[config.mk]
export PLATFORM = ihp-sg13g2
export DESIGN_NAME = regfile_wb_arbiter
export DESIGN_NICKNAME = d
export VERILOG_FILES = /design/src/rtl/rv32i_pkg.sv /design/src/rtl/regfile_wb_arbiter_rr.sv /design/src/rtl/regfile_wb_arbiter.sv
export SDC_FILE = /design/constraint.sdc
export NUM_CORES = 1
export LEC_CHECK = 0
export ABC_AREA = 1
export BUFFER_PORTS_ARGS = -buffer_cell sg13g2_buf_2
export CAP_MARGIN = 30
export CORE_MARGIN = 20
export CORE_UTILIZATION = 47
export DETAILED_ROUTE_END_ITERATION = 16
export PLACE_DENSITY_LB_ADDON = 0.3
export SYNTH_ARGS = -nofsm -noshare
export SYNTH_HDL_FRONTEND = slang
export SYNTH_SLANG_ARGS = --single-unit
[constraint.sdc]
create_clock -name clk -period 1.6 [get_ports clk]
set_clock_uncertainty 0.15 [all_clocks]
set_input_delay 0.32 -clock clk [delete_from_list [all_inputs] [get_ports clk]]
set_output_delay 0.32 -clock clk [all_outputs]
set_load 0.05 [all_outputs]
[src/rtl/rv32i_pkg.sv]
// rv32i_pkg: definitions shared by the rv32i register-file writeback logic.
//   XLEN     : architectural data width
//   AW       : register address width (32 registers)
//   REG_ZERO : address of the hard-wired zero register x0
//   wb_req_t : one writeback request (destination register + data)
package rv32i_pkg;

   localparam int XLEN = 32;
   localparam int AW   = 5;

   localparam logic [AW-1:0] REG_ZERO = 5'd0;

   typedef struct packed {
      logic [AW-1:0]   rd;
      logic [XLEN-1:0] data;
   } wb_req_t;

endpackage

[src/rtl/regfile_wb_arbiter_rr.sv]
// rr_arbiter_onehot: combinational round-robin arbiter.
// The search starts at ptr and wraps modulo NREQ; the first asserted request
// wins. The pointer register is owned by the parent.
//   req     [NREQ-1:0] in  : request vector
//   ptr     [2:0]      in  : requester that has top priority this cycle
//   en                 in  : when low no grant is issued
//   gnt     [NREQ-1:0] out : one-hot (or zero) grant
//   gnt_idx [2:0]      out : binary index of the granted requester
module rr_arbiter_onehot #(
   parameter int NREQ = 3
) (
   input  logic [NREQ-1:0] req,
   input  logic [2:0]      ptr,
   input  logic            en,
   output logic [NREQ-1:0] gnt,
   output logic [2:0]      gnt_idx
);

   always_comb begin
      int  idx;
      logic found;
      gnt     = '0;
      gnt_idx = '0;
      found   = 1'b0;
      idx     = 0;
      for (int k = 0; k < NREQ; k++) begin
         idx = (int'(ptr) + k) % NREQ;
         if (en && !found && req[idx]) begin
            found    = 1'b1;
            gnt[idx] = 1'b1;
            gnt_idx  = 3'(idx);
         end
      end
   end

endmodule

[src/rtl/regfile_wb_arbiter.sv]
// regfile_wb_arbiter: shares the single write port of the rv32i register file
// between NREQ writeback requesters using round-robin arbitration with a
// valid/ready handshake. The accepted request is registered into an output
// stage that drives the register file write port directly (one cycle latency,
// one write per cycle).
//
// Ports:
//   clk, rst                  : clock, synchronous active-low reset
//   hold                      : pipeline freeze, no grants while high
//   req_valid/req_ready [NREQ]: per-requester handshake (ready one-hot or zero)
//   req_rd   [NREQ*AW]        : destination of requester i at [i*AW +: AW]
//   req_data [NREQ*XLEN]      : data of requester i at [i*XLEN +: XLEN]
//   rf_en, rf_rd_addr, rf_data: register file write port
//   grant_id [3]              : requester that produced the current rf_* beat
//
// Optional feature, macro REGFILE_WB_BYPASS_EN: adds rs1_addr/rs2_addr inputs
// and byp_a_hit/byp_b_hit/byp_data outputs so decode can forward the value
// being written this cycle.
module regfile_wb_arbiter
   import rv32i_pkg::*;
#(
   parameter int NREQ = 3,
   parameter int XLEN = rv32i_pkg::XLEN,
   parameter int AW   = rv32i_pkg::AW
) (
   input  logic                 clk,
   input  logic                 rst,
   input  logic                 hold,
   input  logic [NREQ-1:0]      req_valid,
   output logic [NREQ-1:0]      req_ready,
   input  logic [NREQ*AW-1:0]   req_rd,
   input  logic [NREQ*XLEN-1:0] req_data,
   output logic                 rf_en,
   output logic [AW-1:0]        rf_rd_addr,
   output logic [XLEN-1:0]      rf_data,
   output logic [2:0]           grant_id
`ifdef REGFILE_WB_BYPASS_EN
   ,
   input  logic [AW-1:0]        rs1_addr,
   input  logic [AW-1:0]        rs2_addr,
   output logic                 byp_a_hit,
   output logic                 byp_b_hit,
   output logic [XLEN-1:0]      byp_data
`endif
);

   logic [2:0]      rr_ptr_q, rr_ptr_d;
   logic            rf_en_q, rf_en_d;
   logic [AW-1:0]   rf_addr_q, rf_addr_d;
   logic [XLEN-1:0] rf_data_q, rf_data_d;
   logic [2:0]      grant_q, grant_d;

   logic [NREQ-1:0] gnt;
   logic [2:0]      gnt_idx;
   logic            arb_en;
   logic            xfer;
   logic [AW-1:0]   rd_sel;
   logic [XLEN-1:0] data_sel;

   // Ready must drop during reset as well as during hold.
   assign arb_en = rst && !hold;

   rr_arbiter_onehot #(.NREQ(NREQ)) u_arb (
      .req     (req_valid),
      .ptr     (rr_ptr_q),
      .en      (arb_en),
      .gnt     (gnt),
      .gnt_idx (gnt_idx)
   );

   assign req_ready = gnt;
   assign xfer      = |gnt;

   always_comb begin
      rd_sel   = '0;
      data_sel = '0;
      for (int i = 0; i < NREQ; i++) begin
         if (gnt[i]) begin
            rd_sel   = req_rd[i*AW +: AW];
            data_sel = req_data[i*XLEN +: XLEN];
         end
      end
   end

   always_comb begin
      rr_ptr_d  = rr_ptr_q;
      rf_addr_d = rf_addr_q;
      rf_data_d = rf_data_q;
      grant_d   = grant_q;
      // x0 requests still load address/data but never assert the write enable.
      rf_en_d   = xfer && (rd_sel != AW'(REG_ZERO));
      if (xfer) begin
         rr_ptr_d  = 3'((int'(gnt_idx) + 1) % NREQ);
         rf_addr_d = rd_sel;
         rf_data_d = data_sel;
         grant_d   = gnt_idx;
      end
   end

   always_ff @(posedge clk) begin
      if (!rst) begin
         rr_ptr_q  <= '0;
         rf_en_q   <= 1'b0;
         rf_addr_q <= '0;
         rf_data_q <= '0;
         grant_q   <= '0;
      end else begin
         rr_ptr_q  <= rr_ptr_d;
         rf_en_q   <= rf_en_d;
         rf_addr_q <= rf_addr_d;
         rf_data_q <= rf_data_d;
         grant_q   <= grant_d;
      end
   end

   assign rf_en      = rf_en_q;
   assign rf_rd_addr = rf_addr_q;
   assign rf_data    = rf_data_q;
   assign grant_id   = grant_q;

`ifdef REGFILE_WB_BYPASS_EN
   assign byp_a_hit = rf_en_q && (rf_addr_q == rs1_addr) && (rs1_addr != AW'(REG_ZERO));
   assign byp_b_hit = rf_en_q && (rf_addr_q == rs2_addr) && (rs2_addr != AW'(REG_ZERO));
   assign byp_data  = rf_data_q;
`else
   // Forwarding disabled: no comparators are built.
`endif

endmodule
* Word-level counts from Yosys, hierarchy flattened
Cells that the tools add are included.
** Word-level totals
- Register bits after elaboration :: 44
- Bits in latches :: 0
- RAM bits :: 0
- Memory bits (read-only) :: 0
- Output and inout bits :: 44
- Memories kept :: 0
** Operators by class
- Add/subtract/negate cells :: 3
- $mul :: 0
- Div/mod/pow operators :: 4
- Magnitude comparators :: 6
- Eq/ne operators :: 0
- Shift operators :: 0
- Muxes and demuxes :: 29
- Bitwise logic cells :: 2
- Reductions and logical operators :: 15
** Operators by type and width (count)
- 32-bit by 1-bit greater-or-equal comparator with 1-bit output, second input constant :: 3
- 32-bit by 4-bit less-than comparator with 1-bit output, second input constant :: 3
- 32-bit by 3-bit modulo with 32-bit output, second input constant :: 3
- 32-bit two-way mux :: 3
- 4-bit by 3-bit modulo with 32-bit output, second input constant :: 1
- 3-bit two-way mux :: 6
- 5-bit two-way mux :: 3
- 1-bit two-way mux :: 11
- 1-bit logical AND :: 10
- 3-bit by 1-bit adder with 4-bit output, second input constant :: 2
- 1-bit binary-select mux with 2-bit select :: 3
- 1-bit demux with 2-bit select :: 3
- 3-bit bitwise OR :: 2
- 5-bit nonzero test :: 1
- 3-bit by 2-bit adder with 4-bit output, second input constant :: 1
- 1-bit zero test :: 3
- 3-bit OR reduction :: 1

* Logic depth before layout (Yosys ltp)
Gate-level depths: netlist of the first run.
- Depth after elaboration :: 19
- Depth in mapped cells :: 16

* Hierarchy
Synthesis of the first run repeated with hierarchy kept, for this count alone.
** Second synthesis, totals
- Cell total of the unflattened synthesis :: 378
- Area, all modules :: 4869.8 sq um
** Modules (own cells, without submodules)
- regfile_wb_arbiter :: times used 1, cells each 328, area an instance 4445.3 sq um, sequential area each 2106.5 sq um
- rr_arbiter_onehot :: times used 1, cells each 50, area an instance 424.6 sq um, sequential area each 0.0 sq um

* Least setup slack after synthesis of the first run
Ideal clock, no wire load.
- Kind :: in2reg
- Start point :: input port hold
- End point :: register rf_data_q[10] (netlist: rf_data[10])
- Data arrival time :: 1255 ps
- Slack :: 72 ps
- Stages :: 14
- Buffers on the path :: 3
- Cells stage by stage :: inv_1 nand2_2 a21oi_2 nand2_2 nand4_1 nand3_1 buf_2 nor2_2 nand2b_2 inv_4 buf_8 buf_16 a21oi_2 nor2_2
** Between the ends
- Word-level cells in the longest chain between the ends :: 15
- Elaborated cells on any way between the ends :: 20
- Classes of those cells :: mux: 8; bitwise: 2; reduce/logical: 10
** RTL lines
- start, declared :: line regfile_wb_arbiter.sv:28 : input logic hold,
- 1-bit zero test (*) :: line regfile_wb_arbiter.sv:61 : assign arb_en = rst && !hold;
- 1-bit logical AND (*) :: line regfile_wb_arbiter.sv:61
- 1-bit logical AND :: line regfile_wb_arbiter_rr.sv:28 : if (en && !found && req[idx]) begin
- 1-bit two-way mux :: line regfile_wb_arbiter_rr.sv:28
- 1-bit zero test :: line regfile_wb_arbiter_rr.sv:28
- 1-bit logical AND (2 in series) :: line regfile_wb_arbiter_rr.sv:28
- 1-bit two-way mux :: line regfile_wb_arbiter_rr.sv:28
- 1-bit zero test :: line regfile_wb_arbiter_rr.sv:28
- 1-bit logical AND (2 in series) :: line regfile_wb_arbiter_rr.sv:28
- 3-bit two-way mux (*) :: line regfile_wb_arbiter_rr.sv:28
- 32-bit two-way mux (3 in series) :: line regfile_wb_arbiter.sv:78 : if (gnt[i]) begin
- end signal, assigned :: line regfile_wb_arbiter.sv:111 : rf_data_q <= rf_data_d;
- end, declared :: line regfile_wb_arbiter.sv:50 : logic [XLEN-1:0] rf_data_q, rf_data_d;
Mark *: on every way between the ends. The rest lies on a longest branch, timed or not.
A chain may end at the register's enable or synchronous reset.

==> impl_metrics.json, run 1 <==
{
  "cts_hold_buf": 0,
  "synth_top_area_share_pct": 42.3,
  "slew_headroom_pct": 90.2,
  "nNetsFinal": 708,
  "whs_endpoint": "rf_rd_addr[4]$_SDFFE_PN0P_",
  "synth_area_um2": 4750,
  "grt_pass1_wl_um": 20500,
  "synthTopCellsByArea": "dfrbpq_1 42%, nand2_1 18%, nand3_1 8.8%",
  "setup_ws_ps": -171,
  "timing.rr.start": "grant_id[0]$_SDFFE_PN0P_",
  "ys_ff_latch": 41,
  "worst_pin_slew_ps": 245,
  "arrival_ps": 1730,
  "post-route-util_pct": 75.8,
  "dieHeight_um": 141,
  "crit_type": "flip-flop to flip-flop",
  "fin_crit_ps": 1770,
  "busiest_layer": "Metal2",
  "numCtsBuffers": 9,
  "power_per_cell_area_nw_per_um2": 417,
  "synth_area_leader_cell": "dfrbpq_1",
  "dr_wl_metal3_um": 5390,
  "min_period_over_period_pct": 111,
  "cp_data_required_time_ps": 1550,
  "crit_fanout": 6,
  "diodes": 0,
  "synthCells": 345,
  "avgSynthCellArea_um2": 13.8,
  "cts-root-buf": "buf_4",
  "endpoint_kind": "flip-flop",
  "p_int_mw": 2.15,
  "die_w_um": 141,
  "yosysMostFrequentCell": "nand2_1",
  "dr.pass1.iters": 4,
  "cts.sink_count": 41,
  "fin_total_pwr_mw": 2.99,
  "num_rows": 25,
  "drive_gt1_share_pct": 44.0,
  "cts_tree": "done",
  "h-tree-depth": 3,
  "crit_buf_inv": 6,
  "clkTransAtPathRegs_ps": 40,
  "ant_nets": 0,
  "cpMostUsedCell": "nand3_1",
  "vias_per_cell": 5.05,
  "dpl_worst_slack_ps": -114,
  "wl_metal4_um": 471,
  "pin_count": 161,
  "gp_congestion": 0.576,
  "tns_ps": -4790,
  "hold_viol": 0,
  "grtUsagemetal4_pct": 0.0715,
  "synth_common_cells": "116 x nand2_1, 46 x nand3_1, 41 x dfrbpq_1, 34 x nor2_1, 31 x a21oi_1",
  "port_buffers": 159,
  "dpl_cell_area_um2": 6540,
  "start_util_pct": 50.1,
  "seq_power_share_pct": 53.2,
  "routedWlPerCell_um": 23.2,
  "ys_types": 21,
  "cp-start-kind": "flip-flop",
  "finalSetupViolations": 43,
  "grtUsagemetal2_pct": 25.3,
  "core_area_um2": 9480,
  "r2r_setup_slack_ps": -170,
  "grt_usage_pct": 9.38,
  "yosysSeqAreaShare_pct": 42.3,
  "placed_cells": 566,
  "clkLatencyLatePin_ps": 220,
  "cp_slowest_cell": "dfrbpq_2",
  "grt_pass1_vias": 3096,
  "cts_buffer_depth": 2,
  "irDropWorstVdd_v": 0.00440,
  "max_clock_freq_ghz": 0.565,
  "drc": 0,
  "slew_viol_final": 0,
  "gr-total-overflow": 0,
  "pwr-share-clk_pct": 15.3,
  "wirelength_um": 13800,
  "globalRoutemetal3Util_pct": 13.6,
  "syn2layout_area_growth_pct": 51.2,
  "grt_max_degree": 9,
  "metal2_length_um": 7960,
  "min_path_type": "flip-flop to flip-flop",
  "taps": 0,
  "violations": "negative setup slack",
  "maxCapViolCount": 0,
  "die_area_um2": 19700,
  "antenna_found_initial": 0,
  "combPwrFrac_pct": 31.6,
  "fin_cells": 596,
  "yosysWarningCount": 1,
  "leakage_nw": 200,
  "min-delay-start": "rf_rd_addr[4]$_SDFFE_PN0P_",
  "r2r_end": "rf_data[25]$_SDFFE_PN0P_",
  "p_switching_mw": 0.843,
  "fanout_violations": 0,
  "finish.instance_area_um2": 7180,
  "slowest_delay_ps": 220,
  "worst_hold_path.num_cells": 2,
  "rr_worst_depth": 14,
  "switching_share_pct": 28.2,
  "cp_cell_sequence": "buf_1 -> nor2_2 -> a21oi_2 -> buf_2 -> nand3_1 -> nand3_1 -> buf_2 -> buf_1 -> buf_8 -> buf_8 -> nand2_1 -> nand3_1 -> a21oi_2 -> nor2_1",
  "hpwl_um": 11300,
  "drt_iter0_drc": 221,
  "rsz0062_at_grt": "yes",
  "startpoint": "grant_id[0]$_SDFFE_PN0P_",
  "ys.flop_type": "dfrbpq_1",
  "hold_ws_ps": 159,
  "vias": 3010,
  "status": "complete, but fails checks",
  "cpLargestDelayFamily": "buffers and inverters"
}
-- per-layer routing --
layer | part of all wire [%] | vias to the layer above
Metal1 | - | 1606
Metal2 | 58 | 1311
Metal3 | 39 | 93
Metal4 | 3.4 | 0
Metal5 | 0 | -
-- logic make-up (layout without fill, tap and decap cells) --
group | after synthesis | in the layout | share of synthesized area, %
other | 2 | 42 | 0.306
and+or+nand+nor | 223 | 223 | 37.9
buffers and inverters | 34 | 245 | 9.44
DFF | 41 | 41 | 42.3
AOI/OAI and AO/OA | 45 | 45 | 10.0
-- final cells by class --
class	instances	area, µm²
clock buffer	9	131
tie	42	305
sequential	41	2010
multi-input combinational	268	2340
inverter	9	74.4
timing repair buffer	220	2280
fill	450	2300
clock inverter	7	38.1
-- what timing repair did --
action                                  4_1_cts  5_1_grt
gates cloned                                  0        0
pin swaps                                     3       19
setup buffers                                 8        6
resized for setup                            24       40
hold endpoints to repair                      0        0
endpoints found under the setup margin       43       44
-- sequential cells by signal, indices dropped and copies added, names as in the netlist --
register / flops
rf_rd_addr: 5
grant_id: 2
rf_en: 1
rr_ptr_q: 1
rf_data: 32
-- worst max path at each step --
| stage | to | cells past startpoint |
|---|---|---|
| 2_1_floorplan | rf_data[10]$_SDFFE_PN0P_ | 14 |
| 4_1_cts | req_ready[2] | 10 |
| 3_5_place_dp | rf_data[12]$_SDFFE_PN0P_ | 14 |
| 6_report | rf_data[25]$_SDFFE_PN0P_ | 14 |
| 3_3_place_gp | rf_data[12]$_SDFFE_PN0P_ | 13 |
| 5_1_grt | rf_data[25]$_SDFFE_PN0P_ | 14 |
-- power groups by stage --
stage / Clock [mW] / Sequential, mW / Combinational [mW]
2_1_floorplan: 0 / 1.79 / 0.375
3_3_place_gp: 0 / 1.60 / 0.796
3_5_place_dp: 0 / 1.61 / 0.815
4_1_cts: 0.471 / 1.59 / 0.856
5_1_grt: 0.507 / 1.60 / 1.01
6_report: 0.458 / 1.59 / 0.944
-- cell usage in the layout, fill, tap and decap left out --
master / count
a21oi_1: 25
a21oi_2: 18
a22oi_1: 1
buf_1: 22
buf_16: 1
buf_2: 172
buf_4: 17
buf_8: 17
dfrbpq_1: 39
dfrbpq_2: 2
inv_1: 12
inv_2: 1
inv_4: 2
inv_8: 1
nand2_1: 112
nand2_2: 11
nand2b_1: 1
nand2b_2: 1
nand3_1: 46
nand4_1: 3
nor2_1: 30
nor2_2: 19
o21ai_1: 1
tiehi: 41
tielo: 1
-- worst register-to-register path, stage by stage, from the launching register on --
cell and delay, ps:
dfrbpq_2 220, buf_1 90, nor2_2 100, a21oi_2 100, buf_2 110, nand3_1 60, nand3_1 150, buf_2 130
buf_1 90, buf_8 80, buf_8 70, nand2_1 30, nand3_1 120, a21oi_2 90, nor2_1 50
(Power assumes the default switching activity.)
==> inputs of run 2 (changes only) <==
--- a/config.mk
+++ b/config.mk
@@ -8,10 +8,13 @@
 export ABC_AREA = 1
 export BUFFER_PORTS_ARGS = -buffer_cell sg13g2_buf_2
 export CAP_MARGIN = 30
+export CORE_ASPECT_RATIO = 1.1
 export CORE_MARGIN = 20
 export CORE_UTILIZATION = 47
 export DETAILED_ROUTE_END_ITERATION = 16
 export PLACE_DENSITY_LB_ADDON = 0.3
 export SYNTH_ARGS = -nofsm -noshare
 export SYNTH_HDL_FRONTEND = slang
+export SYNTH_HIERARCHICAL = 1
 export SYNTH_SLANG_ARGS = --single-unit
+export TNS_END_PERCENT = 5
==> run 2 against run 1 <==
  * Die area grew 1.9%
  * Utilization is 5.9 points higher
  * Non-clock buffer count grew 37
  * Sequential power grew 43%
  * Flip-flop and latch count is 2 higher
  * Worst setup slack worse by 240 ps
  * The flow still finishes with violations (negative setup slack)
==> impl_metrics.json, run 2 <==
{
  "numCtsBuffers": 9,
  "rsz0062_at_grt": "yes",
  "min_period_over_period_pct": 125,
  "startpoint": "rr_ptr_q[1]$_SDFFE_PN0P_",
  "fanout_violations": 0,
  "syn2layout_area_growth_pct": 65.0,
  "core_area_um2": 9850,
  "pwr-share-clk_pct": 6.6,
  "drc": 0,
  "ys_ff_latch": 43,
  "hold_viol": 0,
  "grt_usage_pct": 10.4,
  "p_switching_mw": 2.96,
  "cts_buffer_depth": 2,
  "maxCapViolCount": 0,
  "diodes": 0,
  "clkLatencyLatePin_ps": 220,
  "multi_input_area_um2": 2390,
  "fin_crit_ps": 2010,
  "crit_fanout": 8,
  "cts.sink_count": 43,
  "finalSetupViolations": 46,
  "switching_share_pct": 40.9,
  "vias_per_cell": 5.38,
  "synth_compound_area_share_pct": 28.2,
  "arrival_ps": 1940,
  "largest_reg_flops": 32,
  "synth_top_area_share_pct": 43.3,
  "h-tree-depth": 3,
  "nNetsFinal": 781,
  "drive_gt1_share_pct": 40.5,
  "p_int_mw": 4.27,
  "synthMuxAreaShare_pct": 0,
  "num_rows": 27,
  "pin_count": 161,
  "fin_cells": 667,
  "final_common_cell": "buf_2",
  "status": "complete, but fails checks",
  "finish.instance_area_um2": 8040,
  "violations": "negative setup slack",
  "r2r_end": "grant_id[0]$_SDFFE_PN0P_",
  "yosysMostFrequentCell": "a21oi_1",
  "hpwl_um": 12800,
  "crit_type": "flip-flop to flip-flop",
  "die_w_um": 137,
  "grt_pass1_vias": 3418,
  "worst_pin_slew_ps": 203,
  "synth_comb_area_leader": "compound AO/OA/AOI/OAI gates",
  "layout.cells.most_common_list": "176 x buf_2, 71 x a21oi_1, 71 x o21ai_1",
  "max_clock_freq_ghz": 0.498,
  "synthCells": 378,
  "placed_cells": 636,
  "min-delay-start": "rf_data[1]$_SDFFE_PN0P_",
  "start_util_pct": 49.5,
  "synth_area_um2": 4870,
  "grt_pass1_wl_um": 23500,
  "synth_xor_xnor_area_share_pct": 0.298,
  "synthTopCellsByArea": "dfrbpq_1 43%, a21oi_1 15%, o21ai_1 13%",
  "synth_area_leader_cell": "dfrbpq_1",
  "cts-root-buf": "buf_4",
  "drt_iter0_drc": 251,
  "min_path_type": "flip-flop to flip-flop",
  "routedWlPerCell_um": 24.9,
  "die_area_um2": 20100,
  "ys_types": 24,
  "leakage_nw": 180,
  "combPwrFrac_pct": 61.9,
  "ant_nets": 0,
  "slew_viol_final": 0,
  "synthSimpleGateAreaFrac_pct": 17.4,
  "dpl_cell_area_um2": 7250,
  "dieHeight_um": 147,
  "taps": 0,
  "whs_endpoint": "rf_data[1]$_SDFFE_PN0P_",
  "endpoint_kind": "flip-flop",
  "cts_tree": "done",
  "setup_ws_ps": -408,
  "ys.flop_type": "dfrbpq_1",
  "avgSynthCellArea_um2": 12.9,
  "clkTransAtPathRegs_ps": 40,
  "synth_common_cells": "79 x a21oi_1, 71 x o21ai_1, 57 x nand2_1, 47 x inv_1, 43 x dfrbpq_1",
  "fillers": 429,
  "cp-start-kind": "flip-flop",
  "vias": 3586,
  "irDropWorstVdd_v": 0.00996,
  "port_buffers": 160,
  "cts_hold_buf": 0,
  "yosysSeqAreaShare_pct": 43.3,
  "tns_ps": -16620,
  "seq_power_share_pct": 31.5,
  "rr_worst_depth": 16,
  "worst_hold_path.num_cells": 2,
  "slew_headroom_pct": 91.9,
  "gp_congestion": 0.591,
  "timing.rr.start": "rr_ptr_q[1]$_SDFFE_PN0P_",
  "power_per_cell_area_nw_per_um2": 899,
  "dr.pass1.iters": 5,
  "cp_data_required_time_ps": 1530,
  "register_area_um2": 2110,
  "r2r_setup_slack_ps": -410,
  "gr-total-overflow": 0,
  "grt_max_degree": 9,
  "antenna_found_initial": 0,
  "yosysWarningCount": 4,
  "wirelength_um": 16600
}
## run 2: changes by cell type in the layout (fill, tap and decap cells not counted), moves of 15 or more
cell     delta
nand2_1    -77
o21ai_1    +70
a21oi_1    +46
inv_1      +36
nand3_1    -32
buf_1      +27
nor2_1     -23
nand2_2    +15
nor2_2     -15
## run 2: power groups by stage
stage	Combinational [mW]	Sequential, mW	Clock (mW)
2_1_floorplan	1.59	2.96	0
3_3_place_gp	3.50	2.27	0
3_5_place_dp	3.60	2.28	0
4_1_cts	3.94	2.26	0.484
5_1_grt	4.77	2.31	0.527
6_report	4.48	2.28	0.476
## run 2: worst max-delay path, cell delays in order, from the launching register on
cell,delay [ps]
dfrbpq_2,200
inv_4,30
nor2_2,60
o21ai_1,60
buf_2,110
buf_8,90
o21ai_1,120
a21oi_2,110
buf_2,100
nand3_1,60
nand2_2,100
buf_8,110
nor3_2,190
buf_2,160
inv_4,50
buf_1,70
a21oi_1,90
## run 2: how the worst max path moves through the flow
| stage | endpoint | depth (start not counted) |
|---|---|---|
| 6_report | grant_id[0]$_SDFFE_PN0P_ | 16 |
| 5_1_grt | rf_en$_SDFF_PN0_ | 19 |
| 4_1_cts | req_ready[1] | 14 |
| 3_5_place_dp | rf_data[23]$_SDFFE_PN0P_ | 18 |
| 3_3_place_gp | rf_data[29]$_SDFFE_PN0P_ | 17 |
| 2_1_floorplan | rf_data[0]$_SDFFE_PN0P_ | 15 |
## run 2: final cells by class
| cell class | count | area share [%] |
|---|---|---|
| tie cells | 47 | 4.24 |
| multi-input cells | 256 | 29.7 |
| flip-flops and latches | 43 | 26.3 |
| repair buffers | 257 | 34.1 |
| clock buffers | 9 | 1.63 |
| inverters | 50 | 3.73 |
| clock inverters | 5 | 0.339 |
## run 2: through the flow
stage	utilization, %	total power [mW]	hold slack (ps)	setup WS (ps)
global route	81.6	7.60	156	-527
finish	81.6	7.23	153	-408
detailed placement	73.6	5.88	143	-301
CTS	78.8	6.69	156	-324
global placement	73.6	5.77	136	-207
floorplan	-	4.55	178	-285
## run 2: logic make-up after synthesis
logic type,after synthesis
xor+xnor,1
flops,43
other cells,3
simple gates,104
compound gates,151
buf+inv,76
## run 2: per-layer routing
metal | global-route usage (%) | vias to the layer above | wire (µm)
Metal2 | 29.5 | 1628 | 9320
Metal4 | 0.141 | 2 | 811
Metal1 | - | 1807 | -
Metal5 | 0 | - | 8
Metal3 | 14.2 | 149 | 6440
## run 2: repair_timing
item,4_1_cts,5_1_grt
gates resized for setup,41,40
pin swaps,15,15
endpoints found under the setup margin,46,46
setup buffers,12,5
cloned,0,0
==> inputs of run 3 (changes only) <==
--- a/config.mk
+++ b/config.mk
@@ -8,7 +8,6 @@
 export ABC_AREA = 1
 export BUFFER_PORTS_ARGS = -buffer_cell sg13g2_buf_2
 export CAP_MARGIN = 30
-export CORE_ASPECT_RATIO = 1.1
 export CORE_MARGIN = 20
 export CORE_UTILIZATION = 47
 export DETAILED_ROUTE_END_ITERATION = 16
==> run 3 against run 2 <==
  * Final cell count up 0.30%
  * Wire length decreased by 9.0%
  * Hold slack worse by 2.3 ps
  * Critical endpoint is now rf_data[30]$_SDFFE_PN0P_
  * Clock-buffer cell count is 2 higher
  * The flow still finishes with violations (negative setup slack)
  * Clock power up 4%
  * Worst setup slack gained 11 ps
  * Global-route usage is 0.45 points lower
==> impl_metrics.json, run 3 (same netlist as run 2, synthesis figures left out) <==
{
  "multi_input_area_um2": 2330,
  "p_int_mw": 3.98,
  "fin_cells": 669,
  "status": "complete, but fails checks",
  "cts_tree": "done",
  "cts.sink_count": 43,
  "startpoint": "rr_ptr_q[1]$_SDFFE_PN0P_",
  "cts-root-buf": "buf_4",
  "violations": "negative setup slack",
  "drt_iter0_drc": 229,
  "leakage_nw": 190,
  "final_common_cell": "buf_2",
  "diodes": 0,
  "grtUsagemetal4_pct": 0,
  "max_clock_freq_ghz": 0.501,
  "crit_type": "flip-flop to flip-flop",
  "globalRoutemetal3Util_pct": 14.8,
  "crit_fanout": 8,
  "taps": 0,
  "slowest_delay_ps": 200,
  "die_w_um": 142,
  "worst_pin_slew_ps": 176,
  "cpLargestDelayFamily": "buffers and inverters",
  "r2r_setup_slack_ps": -400,
  "largest_reg_flops": 32,
  "metal2_length_um": 8160,
  "cp_slowest_cell": "dfrbpq_2",
  "dieHeight_um": 142,
  "drc": 0,
  "wirelength_um": 15100,
  "placed_cells": 634,
  "dpl_worst_slack_ps": -395,
  "vias_per_cell": 5.10,
  "clkLatencyLatePin_ps": 230,
  "fanout_violations": 0,
  "port_buffers": 160,
  "irDropWorstVdd_v": 0.00867,
  "nNetsFinal": 781,
  "fin_crit_ps": 2000,
  "min_period_over_period_pct": 125,
  "post-route-util_pct": 78.9,
  "hpwl_um": 12300,
  "syn2layout_area_growth_pct": 61.2,
  "p_switching_mw": 2.77,
  "grt_pass1_wl_um": 22000,
  "maxCapViolCount": 0,
  "pin_count": 161,
  "grt_pass1_vias": 3398,
  "numCtsBuffers": 9,
  "power_per_cell_area_nw_per_um2": 859,
  "seq_power_share_pct": 33.6,
  "rsz0062_at_grt": "yes",
  "vias": 3414,
  "dpl_cell_area_um2": 7310,
  "endpoint": "rf_data[30]$_SDFFE_PN0P_",
  "cp_num_cells": 19,
  "cts_buffer_depth": 2,
  "cp_cell_sequence": "inv_4 -> nor2_2 -> o21ai_1 -> buf_2 -> nand2_2 -> nand2_2 -> nand2_2 -> nand3_1 -> buf_2 -> buf_2 -> nor3_2 -> nor2b_1 -> nand2_2 -> buf_1 -> nor3_2 -> buf_2 -> buf_4 -> nand2_1 -> a21oi_1",
  "clkTransAtPathRegs_ps": 50,
  "switching_share_pct": 41.0,
  "slew_headroom_pct": 93.0,
  "r2r_end": "rf_data[30]$_SDFFE_PN0P_",
  "crit_buf_inv": 7,
  "num_rows": 26,
  "wl_metal4_um": 677,
  "core_area_um2": 9950,
  "die_area_um2": 20100,
  "ant_nets": 0,
  "hold_viol": 0,
  "start_util_pct": 48.9,
  "antenna_found_initial": 0,
  "fillers": 442,
  "drive_gt1_share_pct": 37.4,
  "rr_worst_depth": 19,
  "grt_max_degree": 9,
  "setup_ws_ps": -397,
  "dr.pass1.iters": 4,
  "finalSetupViolations": 46,
  "cp_data_required_time_ps": 1550,
  "h-tree-depth": 3,
  "endpoint_kind": "flip-flop",
  "gp_congestion": 0.583,
  "gr-total-overflow": 0,
  "min_path_type": "flip-flop to flip-flop",
  "layout.cells.most_common_list": "175 x buf_2, 75 x a21oi_1, 71 x o21ai_1",
  "arrival_ps": 1950,
  "busiest_layer": "Metal2",
  "grtUsagemetal2_pct": 26.6,
  "pwr-share-clk_pct": 7.3,
  "grt_usage_pct": 9.97,
  "finish.instance_area_um2": 7850,
  "slew_viol_final": 0,
  "combPwrFrac_pct": 59.1,
  "register_area_um2": 2110,
  "timing.rr.start": "rr_ptr_q[1]$_SDFFE_PN0P_",
  "dr_wl_metal3_um": 6260,
  "cp-start-kind": "flip-flop",
  "routedWlPerCell_um": 22.6
}
[run 3: changes by cell type in the layout (fill, tap and decap cells not counted), sizes merged]
cell,before,now
buf,266,268
[run 3: cell type report]
type                       instances  share of cell area (%)
sequential                        43                    26.9
multi-input combinational        256                    29.7
clock inverter                     5                   0.347
tie                               47                    4.34
inverter                          50                    3.67
clock buffer                      11                    1.85
timing repair buffer             257                    33.2
[run 3: worst min-delay path by stage]
stage | start | to | slack, ps | depth (start not counted)
after floorplan | rr_ptr_q[1]$_SDFFE_PN0P_ | rr_ptr_q[1]$_SDFFE_PN0P_ | 180 | 2
after global placement | rf_data[0]$_SDFFE_PN0P_ | rf_data[0]$_SDFFE_PN0P_ | 140 | 2
after detailed placement | rf_data[1]$_SDFFE_PN0P_ | rf_data[1]$_SDFFE_PN0P_ | 140 | 2
after CTS | req_data[78] | rf_data[14]$_SDFFE_PN0P_ | 150 | 3
after global routing | req_data[76] | rf_data[12]$_SDFFE_PN0P_ | 140 | 3
final | rf_data[1]$_SDFFE_PN0P_ | rf_data[1]$_SDFFE_PN0P_ | 150 | 2
[run 3: per-layer routing]
metal / vias to the layer above / share of wire [%]
Metal1: 1809 / -
Metal5: - / 0
Metal2: 1491 / 54
Metal3: 114 / 41
Metal4: 0 / 4.5
[run 3: power groups by stage]
stage	Clock, mW	Sequential (mW)	Combinational [mW]
floorplan	0	2.96	1.59
global placement	0	2.27	3.55
detailed placement	0	2.28	3.63
CTS	0.506	2.26	3.90
global route	0.552	2.29	4.30
finish	0.495	2.26	3.99
[run 3: what timing repair did]
| item | in CTS | in global routing |
|---|---|---|
| setup buffers | 15 | 4 |
| resized for setup | 30 | 11 |
| endpoints found under the setup margin | 46 | 46 |
| hold buffers | 0 | 0 |
| pin swaps | 14 | 12 |
[run 3: worst reg2reg max path, delay by kind of cell (launching register included)]
kind                   cells  stage delay [ps]
AOI/OAI and AO/OA          2              170
buffers and inverters      7              700
DFF                        1              200
and+or+nand+nor           10              670
[run 3: through the flow]
step,setup TNS [ps],hold slack (ps),total power [mW]
global route,-23030,139,7.14
floorplan,-11880,178,4.55
finish,-15550,151,6.75
global placement,-10690,141,5.82
CTS,-13130,148,6.67
detailed placement,-15630,141,5.91
